## config.mk

```make
export PLATFORM = ihp-sg13g2
export DESIGN_NAME = irq_ctrl
export DESIGN_NICKNAME = d
export VERILOG_FILES = /design/src/rtl/irq_ctrl_pkg.sv /design/src/rtl/irq_sync.sv /design/src/rtl/irq_ctrl.sv
export SDC_FILE = /design/constraint.sdc
export NUM_CORES = 1
export LEC_CHECK = 0
export ABC_AREA = 1
export BUFFER_PORTS_ARGS = -buffer_cell sg13g2_buf_1
export CAP_MARGIN = 10
export CORE_UTILIZATION = 55
export DETAILED_ROUTE_END_ITERATION = 6
export PLACE_DENSITY = 0.81
export SLEW_MARGIN = 20
export SYNTH_ARGS = -nofsm -noshare
export SYNTH_HDL_FRONTEND = slang
export SYNTH_HIERARCHICAL = 1
export SYNTH_SLANG_ARGS = --single-unit
```

## constraint.sdc

```tcl
create_clock -name clk -period 2.2 [get_ports clk]
set_clock_uncertainty 0.15 [all_clocks]
set_input_delay 0.33 -clock clk [delete_from_list [all_inputs] [get_ports clk]]
set_output_delay 0.33 -clock clk [all_outputs]
set_load 0.005 [all_outputs]
```

## src/rtl/irq_ctrl_pkg.sv

```systemverilog
// rtl/irq_ctrl_pkg.sv - shared widths, types and winner search for irq_ctrl
package irq_ctrl_pkg;
  localparam int NUM_IRQ  = 16;
  localparam int IRQ_ID_W = 4;

  typedef logic [NUM_IRQ-1:0] irq_vec_t;

  typedef enum logic {
    IDLE  = 1'b0,
    OFFER = 1'b1
  } arb_state_t;

  // First set bit at or after start, wrapping 15->0.
  function automatic logic [IRQ_ID_W-1:0] pick_from(irq_vec_t vec, logic [IRQ_ID_W-1:0] start);
    logic [IRQ_ID_W-1:0] idx;
    logic                found;
    pick_from = '0;
    found     = 1'b0;
    for (int k = 0; k < NUM_IRQ; k++) begin
      idx = start + IRQ_ID_W'(k);
      if (!found && vec[idx]) begin
        pick_from = idx;
        found     = 1'b1;
      end
    end
  endfunction
endpackage

```

## src/rtl/irq_sync.sv

```systemverilog
// rtl/irq_sync.sv - two-flop synchroniser plus rising-edge detector per line
module irq_sync
  import irq_ctrl_pkg::*;
(
  input  logic               i_clk,
  input  logic               i_rst,
  input  logic [NUM_IRQ-1:0] i_irq,
  output logic [NUM_IRQ-1:0] o_rise
);
  logic [NUM_IRQ-1:0] r_meta;
  logic [NUM_IRQ-1:0] r_sync;
  logic [NUM_IRQ-1:0] r_prev;
  logic [1:0]         r_warm;

  always_ff @(posedge i_clk or posedge i_rst) begin
    if (i_rst) begin
      r_meta <= '0;
      r_sync <= '0;
      r_prev <= '0;
      r_warm <= 2'd0;
    end else begin
      r_meta <= i_irq;
      r_sync <= r_meta;
      r_prev <= r_sync;
      if (r_warm != 2'd3) r_warm <= r_warm + 2'd1;
    end
  end

  // Edges stay masked until the whole pipe holds post-reset samples, so lines
  // already high when reset releases are not mistaken for new edges.
  assign o_rise = (r_warm == 2'd3) ? (r_sync & ~r_prev) : '0;
endmodule

```

## src/rtl/irq_ctrl.sv

```systemverilog
// rtl/irq_ctrl.sv - interrupt controller: pending/mask/in-service, offer FSM, EOI pulse unit
// Define IRQ_CTRL_RR_EN for round-robin arbitration; default is fixed lowest-index priority.
module irq_ctrl
  import irq_ctrl_pkg::*;
#(
  parameter int EOI_PULSE_LEN = 4
) (
  input  logic                clk,
  input  logic                rst,
  input  logic [NUM_IRQ-1:0]  irq_in,
  input  logic                mask_we,
  input  logic [NUM_IRQ-1:0]  mask_wdata,
  output logic                irq_valid,
  output logic [IRQ_ID_W-1:0] irq_id,
  input  logic                irq_ack,
  input  logic                eoi_req,
  input  logic [IRQ_ID_W-1:0] eoi_id,
  output logic                eoi_ready,
  output logic [NUM_IRQ-1:0]  eoi_out,
  output logic [NUM_IRQ-1:0]  pending,
  output logic [NUM_IRQ-1:0]  in_service
);
  localparam logic [3:0] PULSE_LEN = 4'(EOI_PULSE_LEN);

  arb_state_t          r_state;
  logic                r_irq_valid;
  logic [IRQ_ID_W-1:0] r_irq_id;
  irq_vec_t            r_mask;
  irq_vec_t            r_pending;
  irq_vec_t            r_in_service;
  irq_vec_t            r_eoi_out;
  logic                r_eoi_ready;
  logic [3:0]          r_eoi_cnt;

  irq_vec_t            w_rise;
  irq_vec_t            w_eligible;
  irq_vec_t            w_ack_vec;
  irq_vec_t            w_eoi_vec;
  logic                w_ack_fire;
  logic                w_eoi_fire;
  logic [IRQ_ID_W-1:0] w_start;
  logic [IRQ_ID_W-1:0] w_winner;

  irq_sync u_sync (
    .i_clk  (clk),
    .i_rst  (rst),
    .i_irq  (irq_in),
    .o_rise (w_rise)
  );

  assign w_eligible = r_pending & r_mask & ~r_in_service;
  assign w_ack_fire = (r_state == OFFER) && irq_ack;
  assign w_ack_vec  = w_ack_fire ? (irq_vec_t'(1) << r_irq_id) : '0;
  assign w_eoi_fire = eoi_req && r_eoi_ready && r_in_service[eoi_id];
  assign w_eoi_vec  = w_eoi_fire ? (irq_vec_t'(1) << eoi_id) : '0;

`ifdef IRQ_CTRL_RR_EN
  logic [IRQ_ID_W-1:0] r_rr_ptr;

  always_ff @(posedge clk or posedge rst) begin
    if (rst)             r_rr_ptr <= '1;
    else if (w_ack_fire) r_rr_ptr <= r_irq_id;
  end

  assign w_start = r_rr_ptr + IRQ_ID_W'(1);
`else
  assign w_start = '0;
`endif

  assign w_winner = pick_from(w_eligible, w_start);

  always_ff @(posedge clk or posedge rst) begin
    if (rst) begin
      r_state     <= IDLE;
      r_irq_valid <= 1'b0;
      r_irq_id    <= '0;
    end else begin
      case (r_state)
        IDLE: begin
          if (w_eligible != '0) begin
            r_state     <= OFFER;
            r_irq_valid <= 1'b1;
            r_irq_id    <= w_winner;
          end
        end
        OFFER: begin
          if (irq_ack) begin
            r_state     <= IDLE;
            r_irq_valid <= 1'b0;
          end
        end
        default: r_state <= IDLE;
      endcase
    end
  end

  // A fresh edge wins over the ack-clear so a re-raised line is not lost.
  always_ff @(posedge clk or posedge rst) begin
    if (rst) begin
      r_mask       <= '0;
      r_pending    <= '0;
      r_in_service <= '0;
    end else begin
      if (mask_we) r_mask <= mask_wdata;
      r_pending    <= (r_pending & ~w_ack_vec) | w_rise;
      r_in_service <= (r_in_service & ~w_eoi_vec) | w_ack_vec;
    end
  end

  always_ff @(posedge clk or posedge rst) begin
    if (rst) begin
      r_eoi_out   <= '0;
      r_eoi_ready <= 1'b1;
      r_eoi_cnt   <= 4'd0;
    end else if (w_eoi_fire) begin
      r_eoi_out   <= w_eoi_vec;
      r_eoi_ready <= 1'b0;
      r_eoi_cnt   <= PULSE_LEN;
    end else if (r_eoi_cnt != 4'd0) begin
      r_eoi_cnt <= r_eoi_cnt - 4'd1;
      if (r_eoi_cnt == 4'd1) begin
        r_eoi_out   <= '0;
        r_eoi_ready <= 1'b1;
      end
    end
  end

  assign irq_valid  = r_irq_valid;
  assign irq_id     = r_irq_id;
  assign eoi_ready  = r_eoi_ready;
  assign eoi_out    = r_eoi_out;
  assign pending    = r_pending;
  assign in_service = r_in_service;
endmodule

```

## ihp-sg13g2_excerpts/config.mk

```make
# Excerpt of ihp-sg13g2/config.mk
# A value set with ?= is a default, which the design's own settings replace.
export DONT_USE_CELLS += \
sg13g2_lgcp_1 \
sg13g2_sighold \
sg13g2_slgcp_1 \
sg13g2_dfrbp_2
export MIN_ROUTING_LAYER    ?= Metal2
export MAX_ROUTING_LAYER    ?= Metal5
```

## ihp-sg13g2_excerpts/tech.lef

```lef
# Excerpt of ihp-sg13g2/lef/sg13g2_tech.lef
LAYER Metal2
  TYPE ROUTING ;
  DIRECTION VERTICAL ;
  PITCH 0.48 ;
  WIDTH 0.20 ;
END Metal2
LAYER Metal3
  TYPE ROUTING ;
  DIRECTION HORIZONTAL ;
  PITCH 0.42 ;
  WIDTH 0.20 ;
END Metal3
LAYER Metal4
  TYPE ROUTING ;
  DIRECTION VERTICAL ;
  PITCH 0.48 ;
  WIDTH 0.20 ;
END Metal4
LAYER Metal5
  TYPE ROUTING ;
  DIRECTION HORIZONTAL ;
  PITCH 0.42 ;
  WIDTH 0.20 ;
END Metal5
# Excerpt of ihp-sg13g2/lef/sg13g2_stdcell.lef
SITE CoreSite
  CLASS CORE ;
  SIZE 0.48 BY 3.78 ;
END CoreSite
```

## ihp-sg13g2_excerpts/setRC.tcl

```tcl
# Excerpt of ihp-sg13g2/setRC.tcl
# Resistance in kohm and capacitance in pF, per um of wire. Final timing uses extracted values instead.
set_layer_rc -layer Metal2 -resistance 2.53519E-03 -capacitance 1.69121E-04
set_layer_rc -layer Metal3 -resistance 1.54329E-03 -capacitance 1.82832E-04
set_layer_rc -layer Metal4 -resistance 6.31424E-04 -capacitance 1.66454E-04
set_layer_rc -layer Metal5 -resistance 6.84051E-04 -capacitance 8.57431E-05
set_wire_rc -signal -resistance 2.07259E-03 -capacitance 1.73072E-04
set_wire_rc -clock -resistance 2.48603E-03 -capacitance 1.44812E-04
```

## ihp-sg13g2_excerpts/cells.lib

```liberty
/* Excerpt of the cell library that the flow read, with its values unchanged. Cells: for some kinds
   of gate, the type with the most instances after synthesis (run 1). Some cells of the worst setup
   path after synthesis (run 1) are included. Delay tables are given for some arcs of that path.
   Further tables are examples, with their first few index points only. Other cells, attributes and
   tables are omitted. */
/* ihp-sg13g2/lib/sg13g2_stdcell_typ_1p20V_25C.lib */
library (sg13g2_stdcell_typ_1p20V_25C) {
  delay_model : table_lookup;
  capacitive_load_unit (1,pf);
  leakage_power_unit : "1pW";
  time_unit : "1ns";
  voltage_unit : "1V";
  nom_temperature : 25;
  nom_voltage : 1.2;
  operating_conditions (sg13g2_stdcell_typ_1p20V_25C) {
    process : 1;
    temperature : 25;
    voltage : 1.2;
  }
  lu_table_template (TIMING_DELAY_7x7ds1) {
    variable_1 : input_net_transition;
    variable_2 : total_output_net_capacitance;
  }
  power_lut_template (passive_POWER_7x1ds1) {
    variable_1 : input_transition_time;
  }
  cell (sg13g2_buf_8) {
    area : 23.5872;
    pin (X) {
      direction : "output";
      function : "A";
      timing () {
        related_pin : "A";
        timing_sense : positive_unate;
        timing_type : combinational;
        cell_rise (TIMING_DELAY_7x7ds1) {
          index_1 ("0.0186, 0.0966, 0.174, 0.3294, 0.6408, 1.263, 2.5074");
          index_2 ("0.001, 0.1872, 0.312, 0.5184, 0.864, 1.44, 2.4");
          values ( \
            "0.0558704, 0.128711, 0.172578, 0.244419, 0.365035, 0.565099, 0.898737", \
            "0.0936785, 0.167695, 0.211413, 0.283443, 0.403843, 0.604508, 0.938082", \
            "0.118276, 0.194256, 0.23788, 0.309986, 0.430223, 0.630608, 0.964049", \
            "0.153844, 0.234287, 0.277558, 0.348997, 0.468887, 0.668695, 1.00243", \
            "0.202884, 0.292883, 0.335451, 0.406911, 0.526009, 0.725633, 1.05896", \
            "0.269509, 0.377137, 0.419155, 0.489546, 0.608051, 0.806617, 1.13888", \
            "0.359444, 0.487487, 0.536873, 0.606497, 0.725066, 0.923544, 1.25452" \
          );
        }
      }
    }
    pin (A) {
      direction : "input";
      capacitance : 0.00856578;
    }
  }
  cell (sg13g2_dfrbpq_1) {
    area : 48.9888;
    cell_leakage_power : 510.516;
    pin (Q) {
      direction : "output";
      function : "IQ";
    }
    pin (CLK) {
      direction : "input";
      capacitance : 0.00276968;
      internal_power () {
        rise_power (passive_POWER_7x1ds1) {
          index_1 ("0.0186, 0.0966, 0.174");
          values ( \
            "0.0110468, 0.0106605, 0.0106869" \
          );
        }
      }
    }
    pin (D) {
      direction : "input";
      capacitance : 0.00141962;
    }
    pin (RESET_B) {
      direction : "input";
      capacitance : 0.00508666;
    }
    ff (IQ,IQN) {
      clear : "RESET_B'";
      clocked_on : "CLK";
      next_state : "D";
    }
  }
  cell (sg13g2_inv_1) {
    area : 5.4432;
    cell_leakage_power : 63.0032;
    pin (Y) {
      direction : "output";
      function : "!(A)";
    }
    pin (A) {
      direction : "input";
      capacitance : 0.00286745;
    }
  }
  cell (sg13g2_nand2_1) {
    area : 7.2576;
    cell_leakage_power : 81.2456;
    pin (Y) {
      direction : "output";
      function : "!(A*B)";
    }
    pin (A) {
      direction : "input";
      capacitance : 0.00288593;
    }
    pin (B) {
      direction : "input";
      capacitance : 0.00297812;
    }
  }
  cell (sg13g2_nor2_1) {
    area : 7.2576;
    cell_leakage_power : 82.9235;
    pin (Y) {
      direction : "output";
      function : "!(A+B)";
    }
    pin (A) {
      direction : "input";
      capacitance : 0.00304068;
    }
    pin (B) {
      direction : "input";
      capacitance : 0.00291906;
    }
  }
  cell (sg13g2_nor2_2) {
    area : 10.8864;
    pin (Y) {
      direction : "output";
      function : "!(A+B)";
      timing () {
        related_pin : "A";
        timing_sense : negative_unate;
        timing_type : combinational;
        cell_rise (TIMING_DELAY_7x7ds1) {
          index_1 ("0.0186, 0.0966, 0.174, 0.3294, 0.6408, 1.263, 2.5074");
          index_2 ("0.001, 0.0234, 0.039, 0.0648, 0.108, 0.18, 0.3");
          values ( \
            "0.0393946, 0.106203, 0.15156, 0.226241, 0.351065, 0.55913, 0.905332", \
            "0.0627281, 0.136898, 0.183051, 0.258155, 0.383367, 0.591488, 0.938075", \
            "0.0745904, 0.16073, 0.209575, 0.286174, 0.411712, 0.620061, 0.966714", \
            "0.0886413, 0.198483, 0.254663, 0.338018, 0.468399, 0.678387, 1.02547", \
            "0.103554, 0.253653, 0.325128, 0.424193, 0.570256, 0.792368, 1.14477", \
            "0.12346, 0.326083, 0.422011, 0.551189, 0.728166, 0.984079, 1.36435", \
            "0.151259, 0.4223, 0.551574, 0.725507, 0.961217, 1.27751, 1.72753" \
          );
        }
      }
    }
    pin (A) {
      direction : "input";
      capacitance : 0.00580332;
    }
    pin (B) {
      direction : "input";
      capacitance : 0.00560432;
    }
  }
  cell (sg13g2_o21ai_1) {
    area : 9.072;
    cell_leakage_power : 126.64;
    pin (Y) {
      direction : "output";
      function : "!((A1+A2)*B1)";
    }
    pin (A1) {
      direction : "input";
      capacitance : 0.00337155;
    }
    pin (A2) {
      direction : "input";
      capacitance : 0.0033406;
    }
    pin (B1) {
      direction : "input";
      capacitance : 0.00320963;
    }
  }
}
```

; Cells and area after synthesis (run 1), for the excerpt's cell types
[synth_cell_usage]
columns = lib_cell, count, area_um2
row1 = dfrbpq_1, 125, 6123.6
row2 = nand2_1, 85, 616.9
row3 = inv_1, 78, 424.6
row4 = nor2_1, 32, 232.2
row5 = o21ai_1, 26, 235.9
row6 = nor2_2, 13, 141.5
row7 = buf_8, 3, 70.8
row8 = other types (16), 132, 1502.1
row9 = all cells, 494, 9347.6

; Cell delays on the worst setup path before layout (run 1)
; OpenSTA, ideal clock, no wires.
[synth_launch]
path_kind = input to register
port_arrival_ns = 0.3300
[synth_arcs]
columns = lib_cell, arc, edge_in_out, input_slew_ns, load_pF, arc_delay_ns, out_arrival_ns
row1 = nor2_2, A -> Y, fall -> rise, 0.0000, 0.0150, 0.0745, 0.4045
row2 = inv_2, A -> Y, rise -> fall, 0.0774, 0.0112, 0.0469, 0.4514
row3 = nor2_2, B -> Y, fall -> rise, 0.0331, 0.0030, 0.0412, 0.4926
row4 = nor2_1, A -> Y, rise -> fall, 0.0334, 0.0055, 0.0413, 0.5339
row5 = nand2_2, A -> Y, fall -> rise, 0.0306, 0.0057, 0.0304, 0.5644
row6 = nand2_2, A -> Y, rise -> fall, 0.0323, 0.0059, 0.0425, 0.6069
row7 = a21oi_2, A1 -> Y, fall -> rise, 0.0326, 0.0347, 0.1481, 0.7550
row8 = nand2_2, A -> Y, rise -> fall, 0.1693, 0.0143, 0.1015, 0.8564
row9 = nand2_2, A -> Y, fall -> rise, 0.0781, 0.0334, 0.0945, 0.9509
row10 = buf_8, A -> X, rise -> rise, 0.0878, 0.0353, 0.1030, 1.0539
row11 = o21ai_1, A2 -> Y, rise -> fall, 0.0339, 0.0014, 0.0457, 1.0996
[synth_path_end]
t_arrival_ns = 1.0996
required_time_ns = 1.9276
setup_slack_ns = 0.8280

==> results of run 1 <==
[path summary, 6_finish.rpt]
| check | startpoint | end |
|---|---|---|
| worst min register to register | u_sync/r_meta[13] | u_sync/r_sync[13] |
| worst max-delay path | in_service[5] | in_service[8] |
| max in group asynchronous | rst | eoi_ready |
| worst min-delay path | mask_we | r_mask[14] |
| min in group asynchronous | rst | u_sync/r_prev[14] |
| worst max register to register | in_service[5] | in_service[8] |
[tightest hold or removal path, cell delays in order]
cell     delay, ps
buf_1          140
nand2_1         60
o21ai_1         40
[registers in the layout, summed over array words and instances (netlist names)]
register / cells
u_sync/r_sync: 16
r_eoi_cnt: 4
u_sync/r_meta: 16
irq_id: 4
u_sync/r_warm: 2
eoi_ready: 1
pending: 16
in_service: 16
r_state: 1
r_mask: 16
u_sync/r_prev: 16
irq_valid: 1
eoi_out: 16
[per-layer routing]
layer	GRT usage	up-vias	wire, um
Metal3	0.139	137	7410
Metal2	0.240	1802	9560
Metal5	0	-	23
Metal4	0.00455	4	829
Metal1	-	2125	-
[through the flow]
step	util	instance area (um2)	power (mW)	hold slack, ps
floorplan	-	9350	4.37	33.6
CTS	0.693	11600	6.56	20.6
detailed placement	0.609	10200	4.82	34.2
global placement	0.609	10200	4.77	33.6
global route	0.693	11600	6.85	29.8
finish	0.693	11600	6.54	35.3
[cell type report]
class | count | area, um2
sequential | 125 | 6120
clock buffer | 49 | 856
fill | 787 | 5130
timing repair buffer | 164 | 1490
clock inverter | 3 | 16.3
inverter | 82 | 454
multi-input combinational | 277 | 2650
[cell usage after synthesis]
library cell  number  area (um2)
nor2b_1            8        72.6
a21oi_1            7        63.5
nor2_2            13         142
nand2_1           85         617
mux2_1            14         254
nor4_1            17         185
nor3_1             5        45.4
buf_8              3        70.8
nand3b_1          10         127
inv_2              4        29.0
buf_2              2        18.1
inv_1             78         425
o21ai_1           26         236
nand2_2            9        98.0
buf_1              5        36.3
a22oi_1            6        65.1
dfrbpq_1         125        6120
nand4_1           17         185
a21o_1            16         203
a21oi_2            1        14.5
a221oi_1           1        14.5
nor2_1            32         232
nand3_1           10        90.7
[where the power goes]
group / switching, mW / total, mW / internal (mW)
Combinational: 0.643 / 1.08 / 0.435
Clock: 0.632 / 1.71 / 1.08
Sequential: 0.213 / 3.75 / 3.53
[logic make-up after synthesis]
logic type / Yosys count
mux: 14
buf+inv: 92
simple gates: 206
flops: 125
compound gates: 57
==> summary.md, run 1 <==
| Metric | Value |
|---|---|
| Largest family of logic cells by synthesized area | simple AND/OR/NAND/NOR gates |
| Max Clk Rate | 628 MHz |
| Largest net degree at the start of global routing | 17 |
| FF-to-FF path depth | 11 |
| Hold depth | 3 |
| CP cell instances | nand3_1, nand2_1, nor2_1, nand2_2, nand2_2, a21oi_2, buf_1, buf_1, nand4_1, nand2_1, nand2_1 |
| Most frequent CP cell | nand2_1 |
| GP Congestion | 0.513 |
| Hold Path Class | input pin to flop |
| Starting Density | 0.559 |
| Final Instance Count excl. Fillers | 700 |
| CTS tree | built |
| Post-synthesis simple-gate area fraction | 0.192 |
| Max cap viols | 0 |
| Critical path class | flop to flop |
| Worst-path maximum fanout | 7 |
| Share of cells above drive strength 1 | 0.109 |
| Syn avg cell area | 18.9 um2 |
| Detailed-route DRC error count | 0 |
| Worst path slowest cell | dfrbpq_1 |
| Setup bufs post-CTS | 0 |
| Antenna cells | 0 |
| Most frequent cells in the layout | buf_1, dfrbpq_1, nand2_1 |
| GRT Total Usage | 0.0930 |
| R2R Setup Slk | 610 ps |
| Skew-Pair Late Insertion Delay | 430 ps |
| H-tree levels | 5 |
| CTS root buf | buf_4 |
| Final setup viols | 0 |
| Required time worst endpoint | 2350 ps |
| Drt total wl | 17.8 mm |
| Mux cell area share after synthesis | 0.0272 |
| RSZ-0062 raised after global routing | false |
| Mapped cell area | 9350 um2 |
| Grt total ovfl | 0 |
| Number of global-route vias before repair | 4285 |
| Post-CTS sizing | 0 |
| Seq cells post-synth | 125 |
| Most common cell after layout, fill and taps aside | buf_1 |
| Io pins | 95 |
| First-pass GRT wire length | 28.5 mm |
| Status | complete, but fails checks |
| Setup_tns | 0 ps |
| Stages on worst setup path | 11 |
| Failing checks | max-fanout violations |
| Worst path bufs/invs | 2 |
| Die Y | 165 um |
| Worst relative slew slack | 0.896 |
| Register area share after synthesis | 0.655 |
| Setup crit start kind | flop |
| Mapped Cells | 494 |
| LEAKAGE | 396 nW |
| Compound-Gate Fraction of Synth Area | 0.0638 |
| Minimum clock period after layout | 1590 ps |
| Wire per inst | 25.5 um |
| Post-DP HPWL | 13.8 mm |
| Sink Count | 125 |
| # rows | 34 |
| Core Region | 16700 um2 |
| Count of cell types in the netlist | 23 |
| # hold bufs at CTS | 33 |
| Die width | 165 um |
| Tap cell count | 0 |
| Pin slew with the least headroom to its limit | 260 ps |
| Final worst path period share | 0.723 |
| Final Max Slew Viols | 0 |
| Via Count | 4068 |
| Die area | 27300 um2 |
| Setup WS pre-CTS | 317 ps |
| Nets | 740 |
| Final ANT Viol Nets | 0 |
| Antenna violations before repair | 0 |
| Port bufs | 94 |
| Clk pin slew, worst setup/hold paths | 40 ps |
| Clk buf depth | 3 |
| WP data arrival | 1740 ps |
| Placed insts | 615 |
| Worst setup margin | 609 ps |
| Crit path largest cell delay | 230 ps |
| Post-synthesis xor/xnor area fraction | 0 |
| Area delta synth->final | 23.9% |
| P per Cell Area | 564 nW/um2 |
| Hold Vio Cnt, Final | 0 |
| Family with the most delay on the worst path | simple AND/OR/NAND/NOR gates |
| CP endpoint kind | flop |
| Num CTS Buffers | 49 |
| Max-fanout violation count | 1 |
| Ys Warns | 4 |
| Via density | 5.81 |
| Pre-antenna DRT Iters | 5 |
| Peak VDD IR | 0.00559 V |
| 1st-iter DRT viols | 247 |
| Synth Net Count | 535 |
No activity file was read; power rests on OpenSTA's default activity.
==> inputs of run 2 (changes only) <==
- ABC_AREA: 1 -> 0
- CORE_UTILIZATION: 55 -> 49
- PLACE_DENSITY: 0.81 -> 0.77
- clock period: 2.2 -> 1.29 ns (I/O delays scaled with it)
==> run 2 against run 1 <==
  * The flow finishes with violations (max-fanout violations, negative setup slack)
  * Fmax increased by 14%
  * Cell count decreased by 4.4%
  * Die area increased by 6.5%
  * Clock power increased by 71%
  * Worst setup slack got worse by 720 ps
  * Via count decreased by 0.76%
  * Combinational power increased by 120%
  * Utilization decreased by 2.6 points
  * Design area increased by 3.1%
  * Area after synthesis decreased by 3.5%
  * Total power increased by 79%
  * Critical path type unchanged
  * Critical endpoint is now eoi_out[6]
  * Largest cell class unchanged
  * Highest routed layer unchanged
==> summary.md, run 2 <==
| Metric | Value |
|---|---|
| Wire per inst | 29.1 um |
| Seq cells post-synth | 125 |
| CTS tree | built |
| Detailed-route DRC error count | 0 |
| Register area share after synthesis | 0.679 |
| Final worst path period share | 1.09 |
| Max-fanout violation count | 1 |
| Combinational Power Share | 0.202 |
| First-pass GRT wire length | 28.5 mm |
| Most frequent cells in the layout | buf_1, dfrbpq_1, inv_1 |
| GRT Total Usage | 0.0876 |
| Via Count | 4037 |
| LEAKAGE | 472 nW |
| Worst-path maximum fanout | 3 |
| Most common cell after layout, fill and taps aside | buf_1 |
| Hold Path Class | flop to flop |
| Core Region | 17900 um2 |
| Net Sw Frac | 0.227 |
| Minimum clock period after layout | 1400 ps |
| Syn avg cell area | 22.8 um2 |
| Nets | 709 |
| Area delta synth->final | 32.4% |
| CP endpoint kind | flop |
| Post-DP HPWL | 14.0 mm |
| Final ANT Viol Nets | 0 |
| Number of global-route vias before repair | 3989 |
| Mapped Cells | 395 |
| Antenna violations before repair | 0 |
| Ys Warns | 4 |
| Mux cell area share after synthesis | 0.0511 |
| Via density | 6.03 |
| Setup WS pre-CTS | -348 ps |
| # rows | 35 |
| Family with the most delay on the worst path | multiplexers |
| Crit path largest cell delay | 210 ps |
| Drt total wl | 19.5 mm |
| Required time worst endpoint | 1440 ps |
| P per Cell Area | 982 nW/um2 |
| H-tree levels | 5 |
| Setup crit start kind | flop |
| Num CTS Buffers | 49 |
| Count of cell types in the netlist | 28 |
| Tap cell count | 0 |
| Critical path class | flop to flop |
| Seq pwr share | 0.548 |
| Commonest cells post-synth | dfrbpq_1, inv_1, o21ai_1 |
| Compound-Gate Fraction of Synth Area | 0.0859 |
| CP cell instances | mux4_1, mux2_1, a221oi_1, and2_2, buf_2, a21o_1 |
| Worst path slowest cell | mux4_1 |
| Starting Density | 0.504 |
| Final Max Slew Viols | 0 |
| RSZ-0062 raised after global routing | true |
| CTS root buf | buf_4 |
| Die width | 171 um |
| Hold Vio Cnt, Final | 0 |
| Grt total ovfl | 0 |
| Worst path bufs/invs | 1 |
| Clk pin slew, worst setup/hold paths | 40 ps |
| Sink Count | 125 |
| Die Y | 171 um |
| Clk buf depth | 3 |
| 1st-iter DRT viols | 306 |
| Metal3 wire length | 7.32 mm |
| GP Congestion | 0.493 |
| Internal | 9.06 mW |
| Most common cell in the synthesized netlist | dfrbpq_1 |
| Peak VDD IR | 0.0116 V |
| Largest family of logic cells by synthesized area | simple AND/OR/NAND/NOR gates |
| Clock power share | 0.250 |
| Worst relative slew slack | 0.870 |
| Io pins | 95 |
| Skew-Pair Late Insertion Delay | 420 ps |
| Metal2 WL | 10.6 mm |
| Failing checks | max-fanout violations, negative setup slack |
| Post-synthesis xor/xnor area fraction | 0 |
| Max Clk Rate | 714 MHz |
| Worst setup margin | -111 ps |
| Final setup viols | 23 |
| Antenna cells | 0 |
| Largest net degree at the start of global routing | 17 |
| Pre-antenna DRT Iters | 4 |
| Port bufs | 94 |
| Die area | 29100 um2 |
| Max cap viols | 0 |
| DP Area | 10300 um2 |
| Synth Net Count | 436 |
| Share of cells above drive strength 1 | 0.166 |
| Synth top area share | 0.679 |
| Post-route design area | 11900 um2 |
| Switching Power | 2.66 mW |
| Pin slew with the least headroom to its limit | 325 ps |
| Routed Metal4 length | 1.53 mm |
| WP data arrival | 1550 ps |
| Main flop type after synthesis | dfrbpq_1 |
| Synth area leader | dfrbpq_1 |
| Post-synthesis simple-gate area fraction | 0.141 |
| Status | complete, but fails checks |
| Mapped cell area | 9020 um2 |
| Synth area leaders | dfrbpq_1, a21o_1, mux2_1, o21ai_1, nand3b_1 |
run 2: changes by cell type in the layout (fill, tap and decap cells not counted), sizes merged, moves of 17 or more:
cell / previous run / this run
nand2: 94 / 21
nor3: 5 / 22
nor4: 17 / 0
buf: 180 / 246
nor2: 45 / 24
inv: 85 / 41
run 2: repair_timing:
action,CTS,global route
endpoints found under the setup margin,22,37
pin swaps,8,9
gates resized for setup,12,24
hold endpoints to repair,42,0
setup buffers,2,6
hold buffers,34,0
run 2: metal layers:
metal | track usage | vias to the layer above | share of wire
Metal5 | 0 | - | 0.00026
Metal4 | 0.00313 | 2 | 0.078
Metal3 | 0.121 | 211 | 0.38
Metal2 | 0.240 | 1813 | 0.55
Metal1 | - | 2011 | -
run 2: through the flow:
stage          utilization  instances  setup TNS, ps  total power, mW  hold slack, ps
6_report             0.667        669          -1720             11.7            39.5
3_3_place_gp         0.577        577          -4750             8.38            34.1
2_1_floorplan            -        395          -1620             7.45            33.6
4_1_cts              0.661        665          -1630             11.6            37.8
3_5_place_dp         0.577        577          -6670             8.47            34.2
5_1_grt              0.667        669          -3020             12.2            33.5
run 2: power by group through the flow:
stage               combinational (mW)  sequential, mW  clock [mW]
global placement                  1.97            6.40           0
finish                            2.37            6.42        2.93
floorplan                         1.12            6.33           0
CTS                               2.22            6.39        2.94
detailed placement                2.05            6.42           0
global route                      2.60            6.48        3.17
run 2: cell type report:
type	instances	area, um2
Clock buffer	49	856
Clock inverter	3	16.3
Fill cell	793	5970
Inverter	38	210
Multi-Input combinational cell	223	2550
Sequential cell	125	6150
Timing Repair Buffer	231	2170
run 2: path summary, 6_finish.rpt:
path | from | endpoint | slack [ps] | cells past startpoint
worst max-delay path | in_service[2] | eoi_out[6] | -110 | 6
worst min-delay path | u_sync/r_meta[12] | u_sync/r_sync[12] | 40 | 0
worst max register to register | in_service[2] | eoi_out[6] | -110 | 6
worst min register to register | u_sync/r_meta[12] | u_sync/r_sync[12] | 40 | 0
max in group asynchronous | rst | r_mask[2] | 300 | 5
min in group asynchronous | rst | u_sync/r_prev[3] | 290 | 3
run 2: kinds of logic (layout without fill, tap and decap cells):
kind of cell / after synthesis / in the layout
muxes: 21 / 21
buffers and inverters: 47 / 321
DFF: 125 / 125
AOI/OAI and AO/OA: 72 / 72
and+or+nand+nor: 130 / 130
==> inputs of run 3 (changes only) <==
- CORE_MARGIN: unset -> 20
- SETUP_SLACK_MARGIN: unset -> 0.15
==> run 3 against run 2 <==
  * Combinational power up 27%
  * Clock power about the same
  * Design area up 4.3%
  * Critical path type unchanged
  * Critical endpoint is now eoi_out[7]
  * The run still ends with max-fanout violations, negative setup slack unresolved
  * Sequential power is essentially flat
  * Critical path depth unchanged
  * Utilization rose by 2.8 points
  * First-iteration DRC count fell by 13%
  * Largest cell class unchanged
==> summary.md, run 3 (synthesis results as in run 2) <==
| Metric | Value |
|---|---|
| Status | complete, but fails checks |
| Failing checks | max-fanout violations, negative setup slack |
| 1st-iter DRT viols | 266 |
| Worst-path maximum fanout | 5 |
| Wire per inst | 28.4 um |
| Worst setup margin | -227 ps |
| Final Instance Count excl. Fillers | 696 |
| Max Clk Rate | 659 MHz |
| Number of global-route vias before repair | 4133 |
| Via density | 5.94 |
| Grt total ovfl | 0 |
| Area delta synth->final | 38.1% |
| Starting Density | 0.504 |
| Fin util | 0.695 |
| H-tree levels | 5 |
| Filler cells | 729 |
| Core Region | 17900 um2 |
| Fin Hold WS | 43.1 ps |
| Worst relative slew slack | 0.892 |
| Tap cell count | 0 |
| Critical path class | flop to flop |
| Clk pin slew, worst setup/hold paths | 40 ps |
| Die Y | 176 um |
| GRT Total Usage | 0.0833 |
| Die area | 30900 um2 |
| Post-DP HPWL | 14.1 mm |
| Final setup viols | 21 |
| Final worst path period share | 1.18 |
| LEAKAGE | 455 nW |
| CTS tree | built |
| Minimum clock period after layout | 1520 ps |
| Skew-Pair Late Insertion Delay | 420 ps |
| WP data arrival | 1670 ps |
| Required time worst endpoint | 1440 ps |
| Max cap viols | 0 |
| Peak VDD IR | 0.0122 V |
| Share of cells above drive strength 1 | 0.236 |
| Hold_sp | u_sync/r_meta[2] |
| Clk buf depth | 3 |
| CP endpoint kind | flop |
| Final Max Slew Viols | 0 |
| Io pins | 95 |
| CP startpoint | in_service[9] |
| GP Congestion | 0.511 |
| Pre-antenna DRT Iters | 4 |
| Antenna cells | 0 |
| Nets | 736 |
| Most frequent cells in the layout | buf_1, dfrbpq_1, inv_1 |
| Die width | 176 um |
| Final ANT Viol Nets | 0 |
| # rows | 35 |
| Reg2reg start | in_service[9] |
| Hold Path Class | flop to flop |
| Placed insts | 563 |
| Setup WS pre-CTS | -377 ps |
| Sink Count | 125 |
| Most common cell after layout, fill and taps aside | buf_1 |
| Largest net degree at the start of global routing | 17 |
| P per Cell Area | 995 nW/um2 |
| Via Count | 4137 |
| Post-route design area | 12500 um2 |
| Max-fanout violation count | 1 |
| DP Area | 10200 um2 |
| Detailed-route DRC error count | 0 |
| CTS root buf | buf_4 |
| Hold Vio Cnt, Final | 0 |
| Antenna violations before repair | 0 |
| RSZ-0062 raised after global routing | true |
| Num CTS Buffers | 49 |
| Drt total wl | 19.8 mm |
| Pin slew with the least headroom to its limit | 270 ps |
| First-pass GRT wire length | 28.8 mm |
| Port bufs | 94 |
| Setup crit start kind | flop |
## run 3: cell type report
class | instances | area [um2] | share of cell area
clock inverters | 3 | 16.3 | 0.00131
multi-input cells | 223 | 2610 | 0.210
flip-flops and latches | 125 | 6160 | 0.495
clock buffers | 49 | 856 | 0.0688
repair buffers | 258 | 2590 | 0.208
inverters | 38 | 216 | 0.0173
## run 3: repair_timing
item                       4_1_cts  5_1_grt
hold buffers                    35        0
resized for setup               46       54
setup endpoints to repair       61       71
pin swaps                       16       23
setup buffers                   21       25
hold endpoints to repair        43        0
## run 3: power by group
group | internal (mW) | switching [mW] | total, mW
clock | 1.84 | 1.10 | 2.94
combinational | 1.65 | 1.37 | 3.02
sequential | 6.05 | 0.368 | 6.42
total | 9.55 | 2.83 | 12.4
## run 3: worst max-delay path, stage by stage, from the launching register on
cell	delay [ps]
dfrbpq_2	210
mux4_1	230
mux2_1	180
a221oi_1	210
and2_2	210
buf_8	100
a21o_1	100
## run 3: layer usage
metal / track usage / share of wire / vias up / wire (um)
Metal1: - / - / 2075 / -
Metal4: 0.00103 / 0.062 / 2 / 1230
Metal2: 0.230 / 0.55 / 1872 / 10900
Metal3: 0.116 / 0.38 / 188 / 7580
Metal5: 0 / 0.000051 / - / 1
## run 3: final timing paths
check	endpoint	slack, ps	cells past startpoint
max	eoi_out[7]	-230	6
min	u_sync/r_sync[2]	40	0
max reg2reg	eoi_out[7]	-230	6
min reg2reg	u_sync/r_sync[2]	40	0
max in group asynchronous	pending[6]	340	5
min in group asynchronous	r_mask[15]	240	3
## run 3: metrics by stage
step / total power, mW / TNS (ps)
2_1_floorplan: 7.46 / -1610
5_1_grt: 12.9 / -4960
6_report: 12.4 / -3930
3_5_place_dp: 8.41 / -7910
3_3_place_gp: 8.30 / -5770
4_1_cts: 11.8 / -1090
